## src/rtl/ika87ad_pkg.sv

```systemverilog
// Shared constants for the opcode fetch front end and the opcode decoder:
// page numbers, prefix byte values and the fetch FSM state encoding.
package ika87ad_pkg;

    localparam logic [2:0] PG_MAIN = 3'd0;
    localparam logic [2:0] PG_48   = 3'd1;
    localparam logic [2:0] PG_60   = 3'd2;
    localparam logic [2:0] PG_64   = 3'd3;
    localparam logic [2:0] PG_70   = 3'd4;
    localparam logic [2:0] PG_74   = 3'd5;

    localparam logic [7:0] PFX_48 = 8'h48;
    localparam logic [7:0] PFX_60 = 8'h60;
    localparam logic [7:0] PFX_64 = 8'h64;
    localparam logic [7:0] PFX_70 = 8'h70;
    localparam logic [7:0] PFX_74 = 8'h74;

    typedef enum logic [1:0] {
        IDLE   = 2'd0,
        FETCH1 = 2'd1,
        FETCH2 = 2'd2,
        HOLD   = 2'd3
    } state_t;

endpackage

```

## src/rtl/ika87ad_prefix_detect.sv

```systemverilog
// Classifies a fetched byte as one of the five prefixes and maps it
// to its decoder page; non-prefix bytes report page 0.
module ika87ad_prefix_detect
    import ika87ad_pkg::*;
(
    input  logic [7:0] i_BYTE,
    output logic       o_IS_PREFIX,
    output logic [2:0] o_PAGE
);

    always_comb begin
        o_IS_PREFIX = 1'b1;
        o_PAGE      = PG_MAIN;
        unique case (i_BYTE)
            PFX_48:  o_PAGE = PG_48;
            PFX_60:  o_PAGE = PG_60;
            PFX_64:  o_PAGE = PG_64;
            PFX_70:  o_PAGE = PG_70;
            PFX_74:  o_PAGE = PG_74;
            default: o_IS_PREFIX = 1'b0;
        endcase
    end

endmodule

```

## src/rtl/ika87ad_opfetch.sv

```systemverilog
// Instruction register and prefix tracker: fetches opcode bytes, folds a
// prefix into a page, and injects the interrupt pseudo-opcode at boundaries.
module ika87ad_opfetch
    import ika87ad_pkg::*;
#(
    parameter logic [7:0] INT_OPCODE   = 8'h73,
    parameter logic [7:0] RESET_OPCODE = 8'h00
) (
    input  logic       i_EMUCLK,
    input  logic       i_RESET,
    input  logic       i_CEN,
    input  logic       i_NEXT,
    output logic       o_FETCH_REQ,
    input  logic       i_FETCH_ACK,
    input  logic [7:0] i_FETCH_DATA,
    output logic       o_PC_INC,
    input  logic       i_INT_PEND,
    output logic       o_INT_ACK,
    output logic [7:0] o_OPCODE,
    output logic [2:0] o_OPCODE_PAGE,
    output logic       o_IR_VLD,
    output logic       o_PREFIXED
);

    state_t     r_state;
    logic [7:0] r_opcode;
    logic [2:0] r_page;
    logic       r_prefixed;
    logic       r_pc_inc;
    logic       r_int_ack;

    logic       w_is_prefix;
    logic [2:0] w_page;

    ika87ad_prefix_detect u_pfx (
        .i_BYTE      (i_FETCH_DATA),
        .o_IS_PREFIX (w_is_prefix),
        .o_PAGE      (w_page)
    );

    always_ff @(posedge i_EMUCLK or posedge i_RESET) begin
        if (i_RESET) begin
            r_state    <= IDLE;
            r_opcode   <= RESET_OPCODE;
            r_page     <= PG_MAIN;
            r_prefixed <= 1'b0;
            r_pc_inc   <= 1'b0;
            r_int_ack  <= 1'b0;
        end else if (i_CEN) begin
            r_pc_inc  <= 1'b0;
            r_int_ack <= 1'b0;
            unique case (r_state)
                IDLE, HOLD: begin
                    if (i_NEXT) begin
                        if (i_INT_PEND) begin
                            r_opcode   <= INT_OPCODE;
                            r_page     <= PG_MAIN;
                            r_prefixed <= 1'b0;
                            r_int_ack  <= 1'b1;
                            r_state    <= HOLD;
                        end else begin
                            r_state <= FETCH1;
                        end
                    end
                end
                FETCH1: begin
                    if (i_FETCH_ACK) begin
                        r_pc_inc <= 1'b1;
                        if (w_is_prefix) begin
                            r_page     <= w_page;
                            r_prefixed <= 1'b1;
                            r_state    <= FETCH2;
                        end else begin
                            r_opcode   <= i_FETCH_DATA;
                            r_page     <= PG_MAIN;
                            r_prefixed <= 1'b0;
                            r_state    <= HOLD;
                        end
                    end
                end
                FETCH2: begin
                    // Second byte is always the raw opcode, even if it looks like a prefix
                    if (i_FETCH_ACK) begin
                        r_opcode <= i_FETCH_DATA;
                        r_pc_inc <= 1'b1;
                        r_state  <= HOLD;
                    end
                end
                default: r_state <= IDLE;
            endcase
        end
    end

    assign o_FETCH_REQ   = (r_state == FETCH1) || (r_state == FETCH2);
    assign o_IR_VLD      = (r_state == HOLD);
    assign o_PC_INC      = r_pc_inc;
    assign o_INT_ACK     = r_int_ack;
    assign o_OPCODE      = r_opcode;
    assign o_OPCODE_PAGE = r_page;
    assign o_PREFIXED    = r_prefixed;

endmodule

```

## config.mk

```make
export PLATFORM = asap7
export DESIGN_NAME = ika87ad_opfetch
export DESIGN_NICKNAME = d
export VERILOG_FILES = /design/src/rtl/ika87ad_pkg.sv /design/src/rtl/ika87ad_prefix_detect.sv /design/src/rtl/ika87ad_opfetch.sv
export SDC_FILE = /design/constraint.sdc
export NUM_CORES = 1
export LEC_CHECK = 0
export ABC_CLOCK_PERIOD_IN_PS = 440
export BUFFER_PORTS_ARGS = -buffer_cell BUFx4_ASAP7_75t_R
export CAP_MARGIN = 20
export CORE_UTILIZATION = 30
export CORNER = TC
export DETAILED_ROUTE_END_ITERATION = 10
export GPL_ROUTABILITY_DRIVEN = 0
export PLACE_DENSITY = 0.49
export SLEW_MARGIN = 20
export SYNTH_ARGS = -nofsm -noshare
export SYNTH_HDL_FRONTEND = slang
export SYNTH_HIERARCHICAL = 1
export SYNTH_MINIMUM_KEEP_SIZE = 0
export SYNTH_SLANG_ARGS = --single-unit
```

## constraint.sdc

```tcl
# times in ps, capacitances in fF
create_clock -name i_EMUCLK -period 440 [get_ports i_EMUCLK]
set_input_delay 88 -clock i_EMUCLK [delete_from_list [all_inputs] [get_ports i_EMUCLK]]
set_output_delay 88 -clock i_EMUCLK [all_outputs]
set_load 5 [all_outputs]
```

==> results_dict.tcl, run 1 <==
set metrics [dict create \
    path_class "reg2out" \
    yosysMostFrequentCell "INVx1" \
    numCtsBuffers 3 \
    synth_common_cells "27 x INVx1, 16 x DFFASRHQNx1, 9 x AOI21x1, 8 x AND3x1, 8 x AND4x1" \
    netSwitchingFraction 0.4396 \
    clockRootBuffer "BUFx2" \
    leakage_uw 0.01410 \
    clkLatencyLatePin_ps 43 \
    startpoint_type "flip-flop" \
    crit_path_end_kind "output port" \
    grt.overflow.total 0 \
    cap_viol_max_count 0 \
    setup_viol 0 \
    ys.warnings.count 33 \
    start_util 0.3133 \
    diodes 0 \
    reg2reg_depth 6 \
    syn_inst 101 \
    critPathArrivalTime_ps 233 \
    cts_tree "done" \
    hold_viol 0 \
    hp-start "o_OPCODE[1]" \
    p_sw_uw 81.15 \
    skew_ps 3.641 \
    async_flop_share 1.000 \
    fillers 229 \
    critPathRequiredTime_ps 352 \
    m4_usage 0.01675 \
    rr_endpoint "o_OPCODE[3]" \
    vias 984 \
    fin_util 0.4282 \
    syn2layout_area_growth_pct 36.65 \
    m3_usage 0.07960 \
    cts_setup_buffers 0 \
    grt_pass1_wl_um 436 \
    hold_buffers 0 \
    syn_area_per_cell_um2 0.1335 \
    whs_path_depth 1 \
    routed_wirelength_um 253 \
    io_buffers 29 \
    period_minus_slack_ps 320.9 \
    post-synth-top-area-cell "DFFASRHQNx1" \
    postCtsResizedCells 0 \
    maxSlewViolCount 0 \
    ys_ff_latch 16 \
    synth_area_um2 13.49 \
    rsz0062_at_grt "false" \
    final_nets 162 \
    ant_nets 0 \
    num_rows 24 \
    grt_max_degree 17 \
    htree_levels 1 \
    p_per_area_nw_per_um2 10020 \
    combPwrFrac 0.545 \
    r2r-start "r_state[0]" \
    ys_seq_area_frac 0.4497 \
    max-slew-margin-rel 0.5692 \
    max-vdd-ir-drop_v 0.001297 \
    grt_use_m2 0.09552 \
    drc 0 \
    intPower_uw 103.4 \
    grtUsageTotal 0.04460 \
    core-area_um2 43.04 \
    wl_per_cell_um 1.304 \
    clk_path_buf_depth 2 \
    seqPwrFrac 0.347 \
    synth_cell_types 24 \
    via_per_inst 5.072 \
    max_freq_mhz 3116 \
    drive_above_1_share 0.3014 \
    clk_pin_slew_ps 28 \
    dieWidth_um 8.704 \
    drt_first_iter_violations 3 \
    hold_class "reg2reg" \
    numClockSinks 16 \
    p_clk_frac 0.108 \
    status "complete, no violations" \
    io_pins 30 \
    grt_pass1_vias 981 \
    dieHeight_um 8.704 \
    finalCritPeriodShare 0.7293 \
    worstHoldEndpoint "o_OPCODE[1]" \
    yosys-top-cells-area "DFFASRHQNx1 45%, INVx1 8.8%, AOI21x1 7.8%, AND4x1 6.1%, AND3x1 5.2%" \
    hpwl_um 207.6 \
    worst_pin_slew_ps 137.9 \
    r2r_slack_ps 149 \
    fin_setup_tns_ps 0 \
    synth_ff_type "DFFASRHQNx1" \
    die_area_um2 75.76 \
    path_max_fanout 10 \
    firstDrtPassIters 2 \
    top_usage_layer "M2" \
    synth.top_cell.area_share 0.4497 \
]
[power groups by stage]
stage          Combinational, µW  Sequential [µW]  Clock (µW)
5_1_grt                      105             64.9        21.8
6_report                     101             64.0        20.0
3_5_place_dp                 102             65.5           0
3_3_place_gp                 101             65.6           0
2_1_floorplan               71.3             64.3           0
4_1_cts                      102             64.1        20.9
[kinds of logic (layout without fill, tap and decap cells)]
family,after synthesis,in the layout,synth area share
and+or+nand+nor,31,31,0.2378
DFF,16,16,0.4497
buffers and inverters,30,60,0.1168
other,1,16,0.003243
xor gates and xnor gates,1,1,0.01297
AOI/OAI and AO/OA,22,22,0.1795
[cell type report]
type | count | area [µm²] | share of cell area
Clock buffer | 3 | 0.2187 | 0.01187
Inverter | 28 | 1.283 | 0.06962
Multi-Input combinational cell | 54 | 5.803 | 0.3149
Sequential cell | 16 | 6.065 | 0.3291
Tap cell | 48 | 1.400 | 0.07595
Tie cell | 16 | 0.6998 | 0.03797
Timing Repair Buffer | 29 | 2.960 | 0.1606
[flip-flops by register name, indices dropped and copies added (netlist names)]
signal	flops
o_OPCODE	8
o_PREFIXED	1
o_OPCODE_PAGE	3
r_state	2
o_INT_ACK	1
o_PC_INC	1
[layer usage]
metal | routed length, µm | up-vias
M7 | 0 | -
M6 | 0 | 0
M5 | 19 | 0
M4 | 17 | 20
M3 | 107 | 49
M2 | 108 | 516
M1 | - | 399
[metrics by stage]
| stage | std cells | hold WS (ps) | setup slack (ps) | total power (µW) | instance area (µm²) |
|---|---|---|---|---|---|
| after CTS | 194 | 57.79 | 117.3 | 186.8 | 18.43 |
| after floorplan | 116 | 56.17 | 151.9 | 135.6 | 14.14 |
| after global placement | 191 | 58.81 | 117.7 | 166.9 | 18.21 |
| final | 194 | 56.80 | 119.1 | 184.6 | 18.43 |
| after detailed placement | 191 | 58.95 | 114.7 | 167.0 | 18.21 |
| after global routing | 194 | 59.25 | 109.8 | 192.1 | 18.43 |
[worst max path at each step]
stage,from,end,slack (ps)
after detailed placement,i_FETCH_DATA[1],o_OPCODE[2],115
final,r_state[1],o_FETCH_REQ,119
after CTS,r_state[1],o_FETCH_REQ,117
after global placement,i_FETCH_DATA[1],o_OPCODE[2],118
after floorplan,i_FETCH_DATA[3],o_OPCODE[2],152
after global routing,r_state[1],o_FETCH_REQ,110
[worst max-delay path, stage by stage, from the launching register on]
cell and delay [ps]:
DFFASRHQNx1 89, XNOR2x1 45, INVx5 20, BUFx4 33
[cell usage in the layout (no fill, tap or decap)]
| cell type | count |
|---|---|
| TIEHIx1 | 16 |
| AOI21x1 | 9 |
| NAND2x1 | 1 |
| OA21x2 | 1 |
| DFFASRHQNx1 | 16 |
| NAND2x2 | 1 |
| OR4x2 | 1 |
| INVx5 | 1 |
| NOR3x1 | 2 |
| INVx1 | 27 |
| AND2x4 | 1 |
| XNOR2x1 | 1 |
| OR4x1 | 1 |
| AO21x2 | 4 |
| AO21x1 | 6 |
| OR3x1 | 1 |
| OA31x2 | 1 |
| AND2x2 | 2 |
| NOR2x1 | 4 |
| BUFx2 | 3 |
| OAI21x1 | 1 |
| AND3x1 | 8 |
| AND4x1 | 8 |
| NAND3x1 | 1 |
| BUFx4 | 29 |
No activity file was read; power rests on OpenSTA's default activity.
==> run 2: changes to the inputs <==
- ABC_AREA: default -> 1
- ABC_CLOCK_PERIOD_IN_PS: 440 -> 310
- PLACE_DENSITY: 0.49 -> 0.48
- clock period: 440 -> 310 ps (I/O delays scaled with it)
==> run 2 against run 1 <==
Against the previous run:
- total power rose by 140%
- via count rose by 21%
- count of clock-buffer cells in the layout rose by 1
- global-route usage rose by 0.31 points
- cell area rose by 27%
- critical path depth rose by 1
- sequential cell count did not move
- sequential power rose by 39%
- clock power rose by 110%
- sequential share of layout area fell by 6.9 points
- setup slack got worse by 92 ps
- die area rose by 25%
==> results_dict.tcl, run 2 <==
set metrics [dict create \
    path_class "reg2out" \
    maxSlewViolCount 0 \
    core-area_um2 57.97 \
    hold_buffers 0 \
    clk_pin_slew_ps 32 \
    max-slew-margin-rel 0.5540 \
    leakage_uw 0.01622 \
    numCtsBuffers 3 \
    syn_inst 131 \
    hpwl_um 282.3 \
    grt_max_degree 17 \
    die_area_um2 94.58 \
    drive_above_1_share 0.3556 \
    finalCritPeriodShare 0.9115 \
    dieWidth_um 9.725 \
    vias 1187 \
    hold_viol 0 \
    diodes 0 \
    grt.overflow.total 0 \
    syn_area_per_cell_um2 0.1367 \
    ys.warnings.count 33 \
    dr_wl_m3_um 187 \
    synthAdderAreaFrac 0 \
    max-vdd-ir-drop_v 0.003752 \
    path_max_fanout 7 \
    hold_class "in2reg" \
    crit_path_max_incr_delay_ps 68 \
    synth_area_um2 17.90 \
    setup_viol 0 \
    clockRootBuffer "BUFx2" \
    grt_pass1_wl_um 568 \
    numClockSinks 16 \
    rsz0062_at_grt "false" \
    wl_m4_um 10 \
    cp_cell_sequence "BUFx3, NOR2x1, BUFx3, BUFx4" \
    synth-compound-area-share 0.1539 \
    crit_path_end_kind "output port" \
    synth_common_cells "23 x INVx1, 20 x OAI21x1, 16 x DFFASRHQNx1, 12 x NAND2x1, 11 x NAND3x1" \
    clk_path_buf_depth 2 \
    final_cell_mix "29 x BUFx4, 23 x INVx1, 20 x OAI21x1, 16 x DFFASRHQNx1, 16 x TIEHIx1" \
    seq_area_um2 6.065 \
    startpoint_type "flip-flop" \
    grtUsageTotal 0.04771 \
    htree_levels 1 \
    cts_tree "done" \
    firstDrtPassIters 3 \
    async_flop_share 1.000 \
    cts_setup_buffers 0 \
    fillers 320 \
    final_nets 195 \
    max_freq_mhz 3539 \
    largest_reg_flops 8 \
    critPathArrivalTime_ps 221 \
    status "complete, no violations" \
    io_pins 30 \
    yosys.area_share.simple 0.3738 \
    drt-m2-wl_um 121 \
    crit_family "buffers and inverters" \
    ys_ff_latch 16 \
    m4_usage 0.01012 \
    cp_slowest_cell "DFFASRHQNx1" \
    cap_viol_max_count 0 \
    via_per_inst 5.030 \
    synth_comb_area_leader "simple AND/OR/NAND/NOR gates" \
    ant_nets 0 \
    synth_ff_type "DFFASRHQNx1" \
    worst_pin_slew_ps 142.7 \
    drt_first_iter_violations 28 \
    ys_seq_area_frac 0.3388 \
    syn2layout_area_growth_pct 30.21 \
    dieHeight_um 9.725 \
    m3_usage 0.1058 \
    post-synth-top-area-cell "DFFASRHQNx1" \
    synth-xor-area-share 0.01792 \
    synth_cell_types 23 \
    synth.top_cell.area_share 0.3388 \
    routed_wirelength_um 340 \
    num_rows 28 \
    period_minus_slack_ps 282.6 \
    multi_input_area_um2 9.769 \
    final_common_cell "BUFx4" \
    start_util 0.3088 \
    clkLatencyLatePin_ps 45 \
    top_usage_layer "M3" \
    postCtsResizedCells 0 \
    yosysMostFrequentCell "INVx1" \
    grt_use_m2 0.08838 \
    io_buffers 29 \
    yosys-top-cells-area "DFFASRHQNx1 34%, OAI21x1 13%, NAND3x1 9.9%, NAND2x2 7.3%, NAND2x1 5.9%" \
    critPathRequiredTime_ps 248 \
    whs_ps 46.59 \
    cpMostUsedCell "BUFx3" \
    skew_ps 2.727 \
    grt_pass1_vias 1257 \
    fin_setup_tns_ps 0 \
    wl_per_cell_um 1.441 \
    path_buf_inv 3 \
    p_per_area_nw_per_um2 19070 \
    drc 0 \
]
run 2: cell types whose count changed after synthesis, sizes merged, moves of 4 or more:
cell   delta
AOI21     -8
NOR2      +7
NAND3    +12
AND3      -8
OAI21    +19
AO21      -9
AND4      -8
NAND2    +19
OR3       +4
run 2: metal layers:
metal | share of wire | vias up
M4 | 0.029 | 24
M1 | - | 483
M5 | 0.059 | 0
M7 | 0 | -
M6 | 0 | 0
M3 | 0.55 | 37
M2 | 0.36 | 643
run 2: final cells by class:
| cell class | instances | share of cell area |
|---|---|---|
| inverters | 28 | 0.05816 |
| multi-input cells | 82 | 0.4190 |
| repair buffers | 34 | 0.1457 |
| clock buffers | 4 | 0.01689 |
| well taps | 56 | 0.07004 |
| tie cells | 16 | 0.03002 |
| flip-flops and latches | 16 | 0.2602 |
run 2: power by group:
part	internal [µW]	switching, µW	leakage, µW	total [µW]
registers	81.9	7.24	0.00258	89.1
logic	113	200	0.0132	313
clock network	20.8	21.8	0.000443	42.6
total	216	229	0.0162	444
run 2: path summary, 6_finish.rpt:
| kind | end | depth (start not counted) | startpoint | slack, ps |
|---|---|---|---|---|
| min in group asynchronous | o_OPCODE[0] | 2 | i_RESET | 54 |
| min | r_state[1] | 3 | i_INT_PEND | 47 |
| min reg2reg | o_PREFIXED | 3 | o_PREFIXED | 64 |
| max in group asynchronous | o_OPCODE[7] | 2 | i_RESET | 230 |
| max | o_IR_VLD | 4 | r_state[1] | 27 |
| max reg2reg | o_OPCODE[2] | 6 | r_state[1] | 47 |
run 2: kinds of logic after synthesis:
group | Yosys count
buffers and inverters | 32
and+or+nand+nor | 56
other | 1
xor gates and xnor gates | 2
DFF | 16
AOI/OAI and AO/OA | 24
run 2: worst reg2reg max path: stages (launching register included):
cell,delay (ps)
DFFASRHQNx1,66
BUFx3,31
AND2x2,34
OAI21x1,16
NAND2x2,55
NAND3x1,30
NAND2x2,15
run 2: through the flow:
step	cells	setup WS [ps]	total power, µW	utilization	area [µm²]
after floorplan	146	43.78	353.5	-	18.56
final	236	27.45	444.5	0.4022	23.31
after detailed placement	232	24.16	408.0	0.3954	22.92
after global placement	232	27.16	407.2	0.3954	22.92
after global routing	236	19.36	463.1	0.4022	23.31
after CTS	236	25.86	450.0	0.4022	23.31
==> run 3: changes to the inputs <==
- PLACE_DENSITY: 0.48 -> 0.53
==> run 3 against run 2 <==
Against the previous run:
- utilization is the same
- register-to-register slack lost 3 ps
- sequential power is essentially flat
- combinational power is essentially flat
- largest power group unchanged
- total power shrank 0.33%
==> results_dict.tcl, run 3 (synthesis results as in run 2) <==
set metrics [dict create \
    dpl-instance-area_um2 22.92 \
    io_pins 30 \
    rsz0062_at_grt "false" \
    leakage_uw 0.01622 \
    die_area_um2 94.58 \
    finalCritPeriodShare 0.9180 \
    p_per_area_nw_per_um2 19000 \
    num_rows 28 \
    numCtsBuffers 3 \
    clockRootBuffer "BUFx2" \
    io_buffers 29 \
    final_nets 195 \
    core-area_um2 57.97 \
    fin_area_um2 23.31 \
    clk_path_buf_depth 2 \
    max_freq_mhz 3514 \
    via_per_inst 5.076 \
    maxSlewViolCount 0 \
    firstDrtPassIters 3 \
    hold_buffers 0 \
    path_class "reg2out" \
    crit_path_end_kind "output port" \
    diodes 0 \
    start_util 0.3088 \
    postCtsResizedCells 0 \
    vias 1198 \
    clk_pin_slew_ps 30 \
    startpoint_type "flip-flop" \
    drive_above_1_share 0.3556 \
    syn2layout_area_growth_pct 30.21 \
    cts_setup_buffers 0 \
    final_cell_mix "29 x BUFx4, 23 x INVx1, 20 x OAI21x1, 16 x DFFASRHQNx1, 16 x TIEHIx1" \
    wl_m4_um 15 \
    period_minus_slack_ps 284.6 \
    grt_pass1_wl_um 573 \
    fillers 291 \
    routed_wirelength_um 340 \
    ant_nets 0 \
    drt_first_iter_violations 17 \
    grtUsageTotal 0.04755 \
    drc 0 \
    critPathRequiredTime_ps 248 \
    status "complete, no violations" \
    skew_ps 3.389 \
    dr_wl_m3_um 172 \
    grt_pass1_vias 1207 \
    numClockSinks 16 \
    hpwl_um 282.8 \
    grt_max_degree 17 \
    largest_reg_flops 8 \
    hold_class "in2reg" \
    max-vdd-ir-drop_v 0.003981 \
    instances_no_fill 236 \
    dp.cells 232 \
    worst_pin_slew_ps 140.5 \
    hold_viol 0 \
    drt-m2-wl_um 131 \
    grt.overflow.total 0 \
    cap_viol_max_count 0 \
    final_common_cell "BUFx4" \
    dieHeight_um 9.725 \
    fin_util 0.4022 \
    fin_setup_tns_ps 0 \
    clkLatencyLatePin_ps 45 \
    path_max_fanout 7 \
    wl_per_cell_um 1.441 \
    htree_levels 1 \
    dieWidth_um 9.725 \
    cts_tree "done" \
    critPathArrivalTime_ps 223 \
    setup_viol 0 \
    max-slew-margin-rel 0.5610 \
]
run 3: cell counts in the layout (fill, tap and decap cells not counted):
No cell type changed its count.
run 3: report_power, final:
group / leakage (µW) / switching [µW] / total [µW] / internal [µW]
Sequential: 0.00258 / 7.17 / 89.1 / 81.9
Combinational: 0.0132 / 199 / 313 / 113
Clock: 0.000443 / 20.7 / 41.4 / 20.8
run 3: worst max-delay path: stages, from the launching register on:
cell	delay, ps
DFFASRHQNx1	68
BUFx3	32
NOR2x1	18
BUFx3	26
BUFx4	31
run 3: metal layers:
layer,up-vias,track usage,part of all wire
M1,483,-,-
M2,649,0.09205,0.39
M3,45,0.09935,0.51
M4,21,0.01350,0.044
M5,0,0.02595,0.059
M6,0,0,0
M7,-,0,0
run 3: stage by stage:
step                      total power, µW  hold slack [ps]  setup WS [ps]
after floorplan                     353.5            67.78          43.78
after global placement              406.2            66.96          27.02
after detailed placement            408.2            66.42          23.09
after CTS                           449.7            45.39          23.83
after global routing                462.7            44.01          16.30
final                               443.0            46.78          25.41
run 3: worst paths after layout:
check / from / cells past startpoint / endpoint / slack, ps
min reg2reg: o_OPCODE[1] / 3 / o_OPCODE[1] / 65
max reg2reg: r_state[1] / 6 / o_OPCODE[4] / 44
min: i_CEN / 3 / o_INT_ACK / 47
max: r_state[1] / 4 / o_IR_VLD / 25
max in group asynchronous: i_RESET / 2 / o_OPCODE_PAGE[0] / 230
min in group asynchronous: i_RESET / 2 / o_OPCODE[5] / 53
run 3: final cells by class:
cell class / count / area [µm²] / share of cell area
Tap cell: 56 / 1.633 / 0.07004
Multi-Input combinational cell: 82 / 9.769 / 0.4190
Clock buffer: 4 / 0.3937 / 0.01689
Timing Repair Buffer: 34 / 3.397 / 0.1457
Tie cell: 16 / 0.6998 / 0.03002
Inverter: 28 / 1.356 / 0.05816
Sequential cell: 16 / 6.065 / 0.2602
